### src/rtl/input_control_pkg.sv
// Shared encodings and sizing helpers for the input_control consumers.
// Pure declarations; no logic, no latency, no flow control.
package input_control_pkg;

  localparam logic [1:0] RELEASED   = 2'd0;
  localparam logic [1:0] PRESS_PEND = 2'd1;
  localparam logic [1:0] PRESSED    = 2'd2;
  localparam logic [1:0] REL_PEND   = 2'd3;

  localparam int STAB_CNT_W = 4;

  typedef enum logic [1:0] {
    ST_RELEASED   = RELEASED,
    ST_PRESS_PEND = PRESS_PEND,
    ST_PRESSED    = PRESSED,
    ST_REL_PEND   = REL_PEND
  } db_state_t;

  // A zero hold threshold still needs a 1-bit counter so the saturate compare is legal.
  function automatic int hold_cnt_width(input int hold_samples);
    return (hold_samples < 1) ? 1 : $clog2(hold_samples + 1);
  endfunction

endpackage

### src/rtl/tick_edge.sv
// Rising-edge detector on the divided slow clock; tick is combinational from slow_clk, one clk wide.
// No backpressure: every slow_clk rising edge yields exactly one tick.
module tick_edge (
  input  logic clk,
  input  logic rst_n,
  input  logic slow_clk,
  output logic tick
);

  logic slow_q;

  // Reset high so a slow_clk already high at reset release does not tick.
  always_ff @(posedge clk or negedge rst_n) begin
    if (!rst_n) slow_q <= 1'b1;
    else        slow_q <= slow_clk;
  end

  assign tick = slow_clk & ~slow_q;

endmodule

### src/rtl/btn_debounce.sv
// Button debouncer: 2-flop sync, slow-tick sampling, registered press/release/hold pulses one clk after the tick.
// No backpressure: pulses are fire-and-forget single clk cycles.
module btn_debounce
  import input_control_pkg::*;
#(
  parameter int STABLE_SAMPLES = 4,
  parameter int HOLD_SAMPLES   = 100,
  parameter bit ACTIVE_LOW     = 1'b0
) (
  input  logic clk,
  input  logic rst_n,
  input  logic slow_clk,
  input  logic btn_raw,
  output logic btn_level,
  output logic btn_press,
  output logic btn_release,
  output logic btn_hold
);

  localparam int HOLD_W = hold_cnt_width(HOLD_SAMPLES);
  localparam logic [STAB_CNT_W-1:0] STAB_TGT = STAB_CNT_W'(STABLE_SAMPLES);
  localparam logic [HOLD_W-1:0]     HOLD_TGT = HOLD_W'(HOLD_SAMPLES);
  localparam logic                  RAW_IDLE = 1'(ACTIVE_LOW);

  if (STABLE_SAMPLES < 1 || STABLE_SAMPLES > 15) begin : g_bad_stable
    $error("btn_debounce: STABLE_SAMPLES must be in 1..15");
  end

  logic sync1, sync2, s;
  logic tick;

  always_ff @(posedge clk or negedge rst_n) begin
    if (!rst_n) begin
      sync1 <= RAW_IDLE;
      sync2 <= RAW_IDLE;
    end else begin
      sync1 <= btn_raw;
      sync2 <= sync1;
    end
  end

  assign s = sync2 ^ RAW_IDLE;

  tick_edge u_tick_edge (
    .clk      (clk),
    .rst_n    (rst_n),
    .slow_clk (slow_clk),
    .tick     (tick)
  );

  db_state_t               state, state_nxt;
  logic [STAB_CNT_W-1:0]   stab_cnt, stab_nxt, stab_inc;
  logic [HOLD_W-1:0]       hold_cnt, hold_nxt, hold_inc;
  logic                    press_nxt, release_nxt, hold_pulse_nxt, level_nxt;

  assign stab_inc = stab_cnt + 1'b1;
  assign hold_inc = hold_cnt + 1'b1;

  always_comb begin
    state_nxt      = state;
    stab_nxt       = stab_cnt;
    hold_nxt       = hold_cnt;
    press_nxt      = 1'b0;
    release_nxt    = 1'b0;
    hold_pulse_nxt = 1'b0;

    if (tick) begin
      unique case (state)
        ST_RELEASED: begin
          if (s) begin
            if (STAB_TGT == 4'd1) begin
              state_nxt = ST_PRESSED;
              stab_nxt  = '0;
              hold_nxt  = '0;
              press_nxt = 1'b1;
            end else begin
              state_nxt = ST_PRESS_PEND;
              stab_nxt  = 4'd1;
            end
          end
        end
        ST_PRESS_PEND: begin
          if (!s) begin
            state_nxt = ST_RELEASED;
            stab_nxt  = '0;
          end else if (stab_inc == STAB_TGT) begin
            state_nxt = ST_PRESSED;
            stab_nxt  = '0;
            hold_nxt  = '0;
            press_nxt = 1'b1;
          end else begin
            stab_nxt  = stab_inc;
          end
        end
        ST_PRESSED: begin
          // hold_cnt saturates at HOLD_TGT, so the pulse can only fire once per press.
          if (s) begin
            if (hold_cnt != HOLD_TGT) begin
              hold_nxt       = hold_inc;
              hold_pulse_nxt = (hold_inc == HOLD_TGT);
            end
          end else if (STAB_TGT == 4'd1) begin
            state_nxt   = ST_RELEASED;
            stab_nxt    = '0;
            hold_nxt    = '0;
            release_nxt = 1'b1;
          end else begin
            state_nxt = ST_REL_PEND;
            stab_nxt  = 4'd1;
          end
        end
        ST_REL_PEND: begin
          if (s) begin
            state_nxt = ST_PRESSED;
            stab_nxt  = '0;
          end else if (stab_inc == STAB_TGT) begin
            state_nxt   = ST_RELEASED;
            stab_nxt    = '0;
            hold_nxt    = '0;
            release_nxt = 1'b1;
          end else begin
            stab_nxt = stab_inc;
          end
        end
      endcase
    end

    level_nxt = (state_nxt == ST_PRESSED) || (state_nxt == ST_REL_PEND);
  end

  always_ff @(posedge clk or negedge rst_n) begin
    if (!rst_n) begin
      state       <= ST_RELEASED;
      stab_cnt    <= '0;
      hold_cnt    <= '0;
      btn_level   <= 1'b0;
      btn_press   <= 1'b0;
      btn_release <= 1'b0;
      btn_hold    <= 1'b0;
    end else begin
      state       <= state_nxt;
      stab_cnt    <= stab_nxt;
      hold_cnt    <= hold_nxt;
      btn_level   <= level_nxt;
      btn_press   <= press_nxt;
      btn_release <= release_nxt;
      btn_hold    <= hold_pulse_nxt;
    end
  end

endmodule

### config.mk
export PLATFORM = asap7
export DESIGN_NAME = btn_debounce
export DESIGN_NICKNAME = d
export VERILOG_FILES = /design/src/rtl/input_control_pkg.sv /design/src/rtl/tick_edge.sv /design/src/rtl/btn_debounce.sv
export SDC_FILE = /design/constraint.sdc
export NUM_CORES = 1
export LEC_CHECK = 0
export ABC_AREA = 0
export BUFFER_PORTS_ARGS = -buffer_cell BUFx2_ASAP7_75t_R
export CELL_PAD_IN_SITES_DETAIL_PLACEMENT = 0
export CELL_PAD_IN_SITES_GLOBAL_PLACEMENT = 1
export CORE_MARGIN = 1.5
export CORE_UTILIZATION = 53
export CORNER = WC
export CTS_BUF_LIST = BUFx4_ASAP7_75t_R BUFx8_ASAP7_75t_R
export DETAILED_ROUTE_END_ITERATION = 6
export HOLD_SLACK_MARGIN = 15.0
export PLACE_DENSITY_LB_ADDON = 0.1
export SLEW_MARGIN = 30
export SYNTH_ARGS = -nofsm -noshare
export SYNTH_HDL_FRONTEND = slang
export SYNTH_SLANG_ARGS = --single-unit
### constraint.sdc
# times in ps, capacitances in fF
create_clock -name clk -period 1050 [get_ports clk]
set_input_delay 157.5 -clock clk [delete_from_list [all_inputs] [get_ports clk]]
set_output_delay 157.5 -clock clk [all_outputs]
set_load 5 [all_outputs]
==> parameters.txt, run 1 <==
Parameter                              Value

Finish
  Area of combinational cells with multiple inputs    6.561 um2
  Fraction of layout instances using a drive strength above 1    0.2273
  Antenna diode count    0
  Post-layout instance count excluding filler cells    170
  Flip-flop and latch area    7.203 um2
  Layout Nets    137
  Layout Area Growth over Synthesis    18.58%
  Number of filler instances in the final layout    140

Worst setup path
  Start of the worst register-to-register path    stab_cnt[1]$_DFFE_PN0P_
  Data arrival time of the worst path    274 ps
  Worst-path maximum fanout    5
  Category of the worst setup path capture point    output port
  Startpoint type of the worst setup path    flop
  Worst stage delay on the critical path    117 ps
  Crit-path cells    INVx2, BUFx2
  Critical Path Start    btn_level$_DFF_PN0_
  Slowest stage cell on the critical path    DFFASRHQNx1
  Critical Setup Path Class    flop to output port
  Crit path max-delay family    flip-flops
  Number of buffer and inverter instances along the worst setup path    2
  Data required time of the worst path    893 ps

STA
  Pins over their slew limit    0
  Clock tree skew after final layout    2.779 ps
  Portion of the clock cycle consumed by the worst path in the final layout    0.4112
  Slew of the pin with the lowest slew margin    122.7 ps
  Post-Route Setup TNS    0 ps
  # setup viols final    0
  Slew margin rel.    0.6165
  Timing-limited maximum frequency    2316 MHz
  Count of endpoints failing hold in the final timing report    0
  Unrepaired setup endpoints after global routing    false
  Worst setup margin    618.3 ps
  Time the final worst path needs with I/O delays and setup    431.7 ps

Clock tree
  Buffers inserted during post-CTS setup optimization    0
  Number of clock buffers inserted by TritonCTS    3
  Clk sink count    19
  Clk slew on worst S/H paths    31 ps
  Clock Tree Buf Depth    2
  Clock latency on the worst-skew pair    73 ps
  Post_cts resized    0
  CTS tree    built
  Root cell of the clock tree    BUFx4
  H-Tree Level Count    1
  CTS Hold Buffers Added    0

Global routing
  Via count of the first global-routing pass    872
  All-layer global routing usage    0.04482
  Wire length of the first global-routing pass    394 um
  Pin count of the biggest net entering global routing    20
  Total global routing overflow    0

Detailed routing
  Routed wl M3    113 um
  Detail-routed net length per standard cell    1.412 um
  Detailed-route DRC error count    0
  Drt first pass iters    2
  Via count of the routed design    1058
  Wire length on M4    25 um
  Iter 0 DRT Violations    24
  Total wire length after detailed routing    240 um
  Routed Antenna Nets    0
  Vias per Instance    6.224
  Total routed wire length on the M2 layer    95 um

Run status
  Outcome    finished clean

Floorplanning
  Number of top-level pins    8
  Floorplan die area    68.49 um2
  Horiz. Die Dim    8.276 um
  Vertical die dimension    8.276 um
  Core region area    26.87 um2
  Rows    19
  Effective utilization at floorplan    0.5491

Power
  Worst ir drop on vdd    1173 uV
  Pwr dens    2623 nW/um2
  Static power due to leakage    162.1 nW

Synth
  Synth Register Bits    19
  Avg Synthesized Cell Area    0.1419 um2
  Number of warnings issued by yosys    1
  Netlist Area Pre-Place    14.76 um2
  Synthesized netlist cell count    104
  Sequential area share after synthesis    0.4881
  Count of unique library cells instantiated by Yosys    23
  Main flop type after synthesis    DFFASRHQNx1
  Async set or reset register ratio after synthesis    1.000

Flow run
  # Max-Cap Violations    0

Placement
  Worst slack, placed    605.1 ps
  Final weighted congestion in routability-driven placement    0.5034
  Count of input and output buffers    7
  Cell count after placement    166
  Final HPWL DP    182.8 um

Worst hold path
  Worst hold start    sync1$_DFF_PN0_
  Worst min path class    flop to flop
[Yosys cell counts, drive strengths merged (2+ instances only)]
cell        n  area [um2]
OR5         2      0.2333
OA21        5      0.5103
AND4        4      0.4082
OAI21       3      0.3499
AND3        7      0.6124
NAND2       4      0.3499
INV        19      0.8748
OR3         4      0.3499
OR4         2      0.2041
AO21        9      0.7873
OA211       5      0.5832
DFFASRHQN  19       7.203
AO221       4      0.5832
OAI22       3      0.4374
AND2        5      0.4374
NOR2        4      0.3499
[final timing paths]
| check | end | slack (ps) | cells past startpoint |
|---|---|---|---|
| worst max-delay path | btn_level | 618 | 2 |
| worst min-delay path | s$_DFF_PN0_ | 69 | 1 |
| worst max register to register | hold_cnt[1]$_DFFE_PN0P_ | 660 | 4 |
| worst min register to register | s$_DFF_PN0_ | 69 | 1 |
| max in group asynchronous | u_tick_edge.slow_q$_DFF_PN1_ | 889 | 1 |
| min in group asynchronous | hold_cnt[4]$_DFFE_PN0P_ | 94 | 1 |
[routing by layer]
layer	vias up	track usage	share of wire
M3	64	0.07738	0.47
M6	0	0	0
M7	-	0	0
M5	0	0.01600	0.025
M1	404	-	-
M4	7	0.01937	0.10
M2	583	0.1079	0.40
[cell families (layout without fill, tap and decap cells)]
family / Yosys count / in the layout / synth area share
AND/OR/NAND/NOR: 34 / 34 / 0.2134
flip-flops: 19 / 19 / 0.4881
XOR/XNOR: 1 / 1 / 0.01087
buffers and inverters: 20 / 30 / 0.06423
other: 1 / 19 / 0.002964
AO/OA/AOI/OAI: 29 / 29 / 0.2204
[per-stage QoR]
step	power (W)	area (um2)	util	hold slack (ps)
2_1_floorplan	0.00003307	15.54	-	67.23
3_3_place_gp	0.00003539	17.09	0.6359	70.86
3_5_place_dp	0.00003561	17.09	0.6359	70.53
4_1_cts	0.00004577	17.50	0.6511	70.20
5_1_grt	0.00004750	17.50	0.6511	71.89
6_report	0.00004589	17.50	0.6511	69.46
[cell type report]
| type | count | share of cell area |
|---|---|---|
| clock buffer | 4 | 0.02333 |
| inverter | 19 | 0.05000 |
| multi-input combinational | 64 | 0.3750 |
| sequential | 19 | 0.4117 |
| tap | 38 | 0.06333 |
| tie | 19 | 0.04750 |
| timing repair buffer | 7 | 0.02917 |
[sequential cells by signal (all words and copies together) (netlist names)]
name,count
state,1
u_tick_edge.slow_q,1
stab_cnt,4
s,1
hold_cnt,7
btn_hold,1
sync1,1
btn_level,1
btn_release,1
btn_press,1
[power by group]
group          switching [W]  leakage (nW)  internal [W]
clock             0.00000499          6.60    0.00000535
combinational     0.00000861           117    0.00000662
sequential        0.00000448          38.3     0.0000157
[cell usage in the layout, fill, tap and decap left out, drive strengths merged]
master      n
INV        19
OR3         4
AO221       4
OR4         2
DFFASRHQN  19
BUF        11
AND4        4
AO21        9
OR5         2
NAND2       4
NOR2        4
AND3        7
TIEHI      19
AND2        5
OA21        5
OAI21       3
AND5        1
OAI22       3
OR2         1
OA211       5
XOR2        1
(Power assumes the default switching activity.)
==> inputs of run 2 (changes only) <==
--- a/config.mk
+++ b/config.mk
@@ -10,7 +10,7 @@
 export CELL_PAD_IN_SITES_DETAIL_PLACEMENT = 0
 export CELL_PAD_IN_SITES_GLOBAL_PLACEMENT = 1
 export CORE_MARGIN = 1.5
-export CORE_UTILIZATION = 53
+export CORE_UTILIZATION = 49
 export CORNER = WC
 export CTS_BUF_LIST = BUFx4_ASAP7_75t_R BUFx8_ASAP7_75t_R
 export DETAILED_ROUTE_END_ITERATION = 6
==> constraint.sdc (replaced) <==
# times in ps, capacitances in fF
create_clock -name clk -period 430 [get_ports clk]
set_input_delay 64.5 -clock clk [delete_from_list [all_inputs] [get_ports clk]]
set_output_delay 64.5 -clock clk [all_outputs]
set_load 5 [all_outputs]
==> parameters.txt, run 2 (synthesis results as in run 1) <==
Parameter                              Value

Floorplanning
  Core region area    27.98 um2
  Number of top-level pins    8
  Vertical die dimension    8.487 um
  Effective utilization at floorplan    0.5274
  Rows    19
  Floorplan die area    72.03 um2
  Horiz. Die Dim    8.487 um

Finish
  Antenna diode count    0
  Largest registers ranked by flip-flop count    hold_cnt x7, stab_cnt x4
  Layout Nets    146
  Flip-flop count of the largest register after layout    7
  Commonest cells after routing, fill and taps aside    19 x DFFASRHQNx1, 19 x TIEHIx1, 17 x INVx1
  Number of filler instances in the final layout    146
  Fraction of layout instances using a drive strength above 1    0.2766
  Layout Area Growth over Synthesis    23.02%
  Register containing the most flip-flops in the final layout    hold_cnt

Power
  Worst ir drop on vdd    2939 uV
  Pwr dens    6309 nW/um2
  Power share of the combinational group    0.384
  Net switching power    0.00004398 W
  Sequential power share    0.401
  Switch share    0.3840
  Static power due to leakage    173.0 nW
  Proportion of power drawn by the clock network    0.215
  Internal power summed over all cells    0.00007037 W

Global routing
  Wire length of the first global-routing pass    391 um
  Via count of the first global-routing pass    947
  M4 GRT Util    0.01526
  Total global routing overflow    0
  M2 usage in global routing    0.1034
  Most utilized layer in the global route result    M2
  All-layer global routing usage    0.04216
  M3 Resource Use GR    0.07915
  Pin count of the biggest net entering global routing    20

Worst setup path
  Category of the worst setup path capture point    flop
  Worst stage delay on the critical path    118 ps
  Slowest stage cell on the critical path    DFFASRHQNx1
  Critical Setup Path Class    flop to flop
  Data arrival time of the worst path    445 ps
  Worst-path maximum fanout    5
  Crit-path cells    INVx3, OR3x1, OA211x2, OA211x2, AO221x1
  Data required time of the worst path    496 ps
  Cell repeated most along the worst path    OA211x2
  Startpoint type of the worst setup path    flop

Clock tree
  Clock latency on the worst-skew pair    72 ps
  Root cell of the clock tree    BUFx4
  CTS Hold Buffers Added    4
  Clk slew on worst S/H paths    31 ps
  Clock Tree Buf Depth    2
  H-Tree Level Count    1
  Clk sink count    19
  Post_cts resized    0
  CTS tree    built
  Number of clock buffers inserted by TritonCTS    3
  Buffers inserted during post-CTS setup optimization    0

STA
  Unrepaired setup endpoints after global routing    false
  Slew of the pin with the lowest slew margin    125.4 ps
  Clock tree skew after final layout    3.560 ps
  Worst setup margin    50.71 ps
  Portion of the clock cycle consumed by the worst path in the final layout    0.8821
  Time the final worst path needs with I/O delays and setup    379.3 ps
  Count of endpoints failing hold in the final timing report    0
  Pins over their slew limit    0
  # setup viols final    0
  Post-Route Setup TNS    0 ps
  Slew margin rel.    0.6082
  Timing-limited maximum frequency    2637 MHz

Detailed routing
  Iter 0 DRT Violations    27
  Vias per Instance    5.989
  Detailed-route DRC error count    0
  Total wire length after detailed routing    236 um
  Detail-routed net length per standard cell    1.318 um
  Routed Antenna Nets    0
  Drt first pass iters    4
  Via count of the routed design    1072

Flow run
  # Max-Cap Violations    0

Run status
  Outcome    finished clean

Placement
  Final HPWL DP    184.7 um
  Worst slack, placed    55.09 ps
  Count of input and output buffers    7
  Final weighted congestion in routability-driven placement    0.4918

Worst hold path
  Worst min path class    primary input to flop
==> run 2: cell count changes in the layout (fill, tap and decap cells not counted), sizes merged <==
cell  change
BUF       +9
==> run 2: cell type report <==
type | count | area (um2) | share of cell area
clock buffer | 4 | 0.4082 | 0.02249
inverter | 19 | 0.8748 | 0.04819
multi-input combinational | 64 | 6.561 | 0.3614
sequential | 19 | 7.203 | 0.3968
tap | 38 | 1.108 | 0.06104
tie | 19 | 0.8311 | 0.04578
timing repair buffer | 16 | 1.166 | 0.06426
==> run 2: final timing paths <==
| path | start | end | slack [ps] | cells after the start |
|---|---|---|---|---|
| min | slow_clk | u_tick_edge.slow_q$_DFF_PN1_ | 20 | 2 |
| max | state[0]$_DFF_PN0_ | hold_cnt[1]$_DFFE_PN0P_ | 51 | 5 |
| min reg2reg | sync1$_DFF_PN0_ | s$_DFF_PN0_ | 70 | 1 |
| max reg2reg | state[0]$_DFF_PN0_ | hold_cnt[1]$_DFFE_PN0P_ | 51 | 5 |
| max in group asynchronous | rst_n | u_tick_edge.slow_q$_DFF_PN1_ | 337 | 2 |
| min in group asynchronous | rst_n | stab_cnt[3]$_DFFE_PN0P_ | 26 | 2 |
==> run 2: power groups by stage <==
| stage | sequential (W) | combinational, W | clock, W |
|---|---|---|---|
| floorplan | 0.0000483 | 0.0000322 | 0 |
| global placement | 0.0000466 | 0.0000429 | 0 |
| detailed placement | 0.0000468 | 0.0000434 | 0 |
| CTS | 0.0000460 | 0.0000441 | 0.0000251 |
| global route | 0.0000466 | 0.0000465 | 0.0000266 |
| finish | 0.0000459 | 0.0000440 | 0.0000246 |
==> run 2: worst max-delay path, delay by kind of cell, from the launching register on <==
family | cells | cell delay (ps)
AOI/OAI and AO/OA | 3 | 181
DFF | 1 | 118
buffers and inverters | 1 | 28
and+or+nand+nor | 1 | 44
==> run 2: metrics by stage <==
stage,util,power (W),instances,hold WS (ps),area [um2]
global route,0.6488,0.0001196,179,16.93,18.15
floorplan,-,0.00008054,122,21.66,15.54
CTS,0.6488,0.0001152,179,19.59,18.15
detailed placement,0.6238,0.00009027,171,71.10,17.45
finish,0.6488,0.0001145,179,20.10,18.15
global placement,0.6238,0.00008947,171,70.09,17.45
==> run 2: per-layer routing <==
layer / routed length, um / share of wire
M4: 20 / 0.085
M7: 0 / 0
M5: 3 / 0.013
M3: 109 / 0.46
M2: 103 / 0.44
M6: 0 / 0
==> inputs of run 3 (changes only) <==
--- a/config.mk
+++ b/config.mk
@@ -16,6 +16,7 @@
 export DETAILED_ROUTE_END_ITERATION = 6
 export HOLD_SLACK_MARGIN = 15.0
 export PLACE_DENSITY_LB_ADDON = 0.1
+export RECOVER_POWER = 100
 export SLEW_MARGIN = 30
 export SYNTH_ARGS = -nofsm -noshare
 export SYNTH_HDL_FRONTEND = slang
==> parameters.txt, run 3 (synthesis results as in run 1) <==
Parameter                              Value

Run status
  Outcome    finished clean

STA
  Unrepaired setup endpoints after global routing    false
  # setup viols final    0
  Clock tree skew after final layout    3.636 ps
  Time the final worst path needs with I/O delays and setup    390.7 ps
  Timing-limited maximum frequency    2560 MHz
  Slew of the pin with the lowest slew margin    124.8 ps
  Pins over their slew limit    0
  Slew margin rel.    0.6100
  Post-Route Setup TNS    0 ps
  Portion of the clock cycle consumed by the worst path in the final layout    0.9085
  Count of endpoints failing hold in the final timing report    0

Floorplanning
  Vertical die dimension    8.487 um
  Rows    19
  Effective utilization at floorplan    0.5274
  Number of top-level pins    8
  Floorplan die area    72.03 um2
  Horiz. Die Dim    8.487 um
  Core region area    27.98 um2

Worst setup path
  Worst-path maximum fanout    5
  Number of cells on the worst reg-to-reg path    5
  Startpoint type of the worst setup path    flop
  Data required time of the worst path    496 ps
  Category of the worst setup path capture point    flop
  Data arrival time of the worst path    457 ps
  Critical Setup Path Class    flop to flop

Placement
  Cell count after placement    171
  Placed inst area    17.45 um2
  Final HPWL DP    184.7 um
  Count of input and output buffers    7
  Final weighted congestion in routability-driven placement    0.4918

Worst hold path
  Worst min path class    primary input to flop
  Hold-critical path depth    2

Flow run
  # Max-Cap Violations    0

Finish
  Commonest cells after routing, fill and taps aside    19 x INVx1, 19 x DFFASRHQNx1, 19 x TIEHIx1
  Number of filler instances in the final layout    148
  Register containing the most flip-flops in the final layout    hold_cnt
  Flip-flop count of the largest register after layout    7
  Final non-filler cell area    18.11 um2
  Fraction of layout instances using a drive strength above 1    0.2624
  Post-layout instance count excluding filler cells    179
  Antenna diode count    0
  Layout Nets    146
  Largest registers ranked by flip-flop count    hold_cnt x7, stab_cnt x4
  Layout Area Growth over Synthesis    22.73%

Clock tree
  H-Tree Level Count    1
  Clock latency on the worst-skew pair    72 ps
  CTS tree    built
  Post_cts resized    0
  Number of clock buffers inserted by TritonCTS    3
  Clk sink count    19
  Clk slew on worst S/H paths    31 ps
  Clock Tree Buf Depth    2
  Root cell of the clock tree    BUFx4

Detailed routing
  Total wire length after detailed routing    236 um
  Drt first pass iters    4
  Vias per Instance    5.972
  Wire length on M4    20 um
  Iter 0 DRT Violations    27
  Detail-routed net length per standard cell    1.318 um
  Routed wl M3    109 um
  Detailed-route DRC error count    0
  Routed Antenna Nets    0
  Total routed wire length on the M2 layer    103 um
  Via count of the routed design    1069

Power
  Pwr dens    6279 nW/um2
  Worst ir drop on vdd    2904 uV
  Static power due to leakage    171.4 nW

Global routing
  Pin count of the biggest net entering global routing    20
  Via count of the first global-routing pass    947
  Wire length of the first global-routing pass    391 um
  Total global routing overflow    0
  All-layer global routing usage    0.04216
-- run 3: cell types whose count changed in the layout (fill, tap and decap cells not counted) --
cell,before,now
INVx1,17,19
INVx2,1,0
INVx3,1,0
-- run 3: timing repair --
| item | CTS | global route |
|---|---|---|
| hold endpoints to repair | 20 | 0 |
| setup buffers | 0 | 0 |
| hold buffers | 4 | 0 |
| endpoints found under the setup margin | 0 | 0 |
-- run 3: cell type report --
cell class,count,area (um2),area share
flip-flops and latches,19,7.203,0.3977
multi-input cells,64,6.561,0.3623
repair buffers,16,1.166,0.06441
well taps,38,1.108,0.06119
inverters,19,0.8311,0.04589
tie cells,19,0.8311,0.04589
clock buffers,4,0.4082,0.02254
-- run 3: worst paths after layout --
kind	startpoint	to	slack, ps
min in group asynchronous	rst_n	stab_cnt[3]$_DFFE_PN0P_	25
hold / removal	slow_clk	u_tick_edge.slow_q$_DFF_PN1_	20
setup / recovery	state[0]$_DFF_PN0_	hold_cnt[1]$_DFFE_PN0P_	39
max in group asynchronous	rst_n	u_tick_edge.slow_q$_DFF_PN1_	338
setup reg to reg	state[0]$_DFF_PN0_	hold_cnt[1]$_DFFE_PN0P_	39
hold reg to reg	sync1$_DFF_PN0_	s$_DFF_PN0_	70
-- run 3: report_power, final --
part           internal (W)  switching (W)  leakage, nW
combinational     0.0000188      0.0000248          127
sequential        0.0000383     0.00000708         38.3
clock             0.0000131      0.0000116         6.60
total             0.0000701      0.0000434          171
-- run 3: critical path, stage by stage (launching register included) --
cell and delay [ps]:
DFFASRHQNx1 110, INVx1 43, OR3x1 49, OA211x2 65, OA211x2 68, AO221x1 48
-- run 3: through the flow --
stage | hold WS [ps] | total power (W) | utilization | setup slack (ps)
2_1_floorplan | 21.66 | 0.00008054 | - | 61.97
3_3_place_gp | 70.09 | 0.00008947 | 0.6238 | 61.94
3_5_place_dp | 71.10 | 0.00009027 | 0.6238 | 55.09
4_1_cts | 19.59 | 0.0001152 | 0.6488 | 50.98
5_1_grt | 16.93 | 0.0001188 | 0.6472 | 29.17
6_report | 19.98 | 0.0001137 | 0.6472 | 39.33
-- run 3: routing by layer --
layer,part of all wire,track usage
M4,0.085,0.01526
M5,0.013,0.008348
M3,0.46,0.07915
M6,0,0
M7,0,0
M2,0.44,0.1034
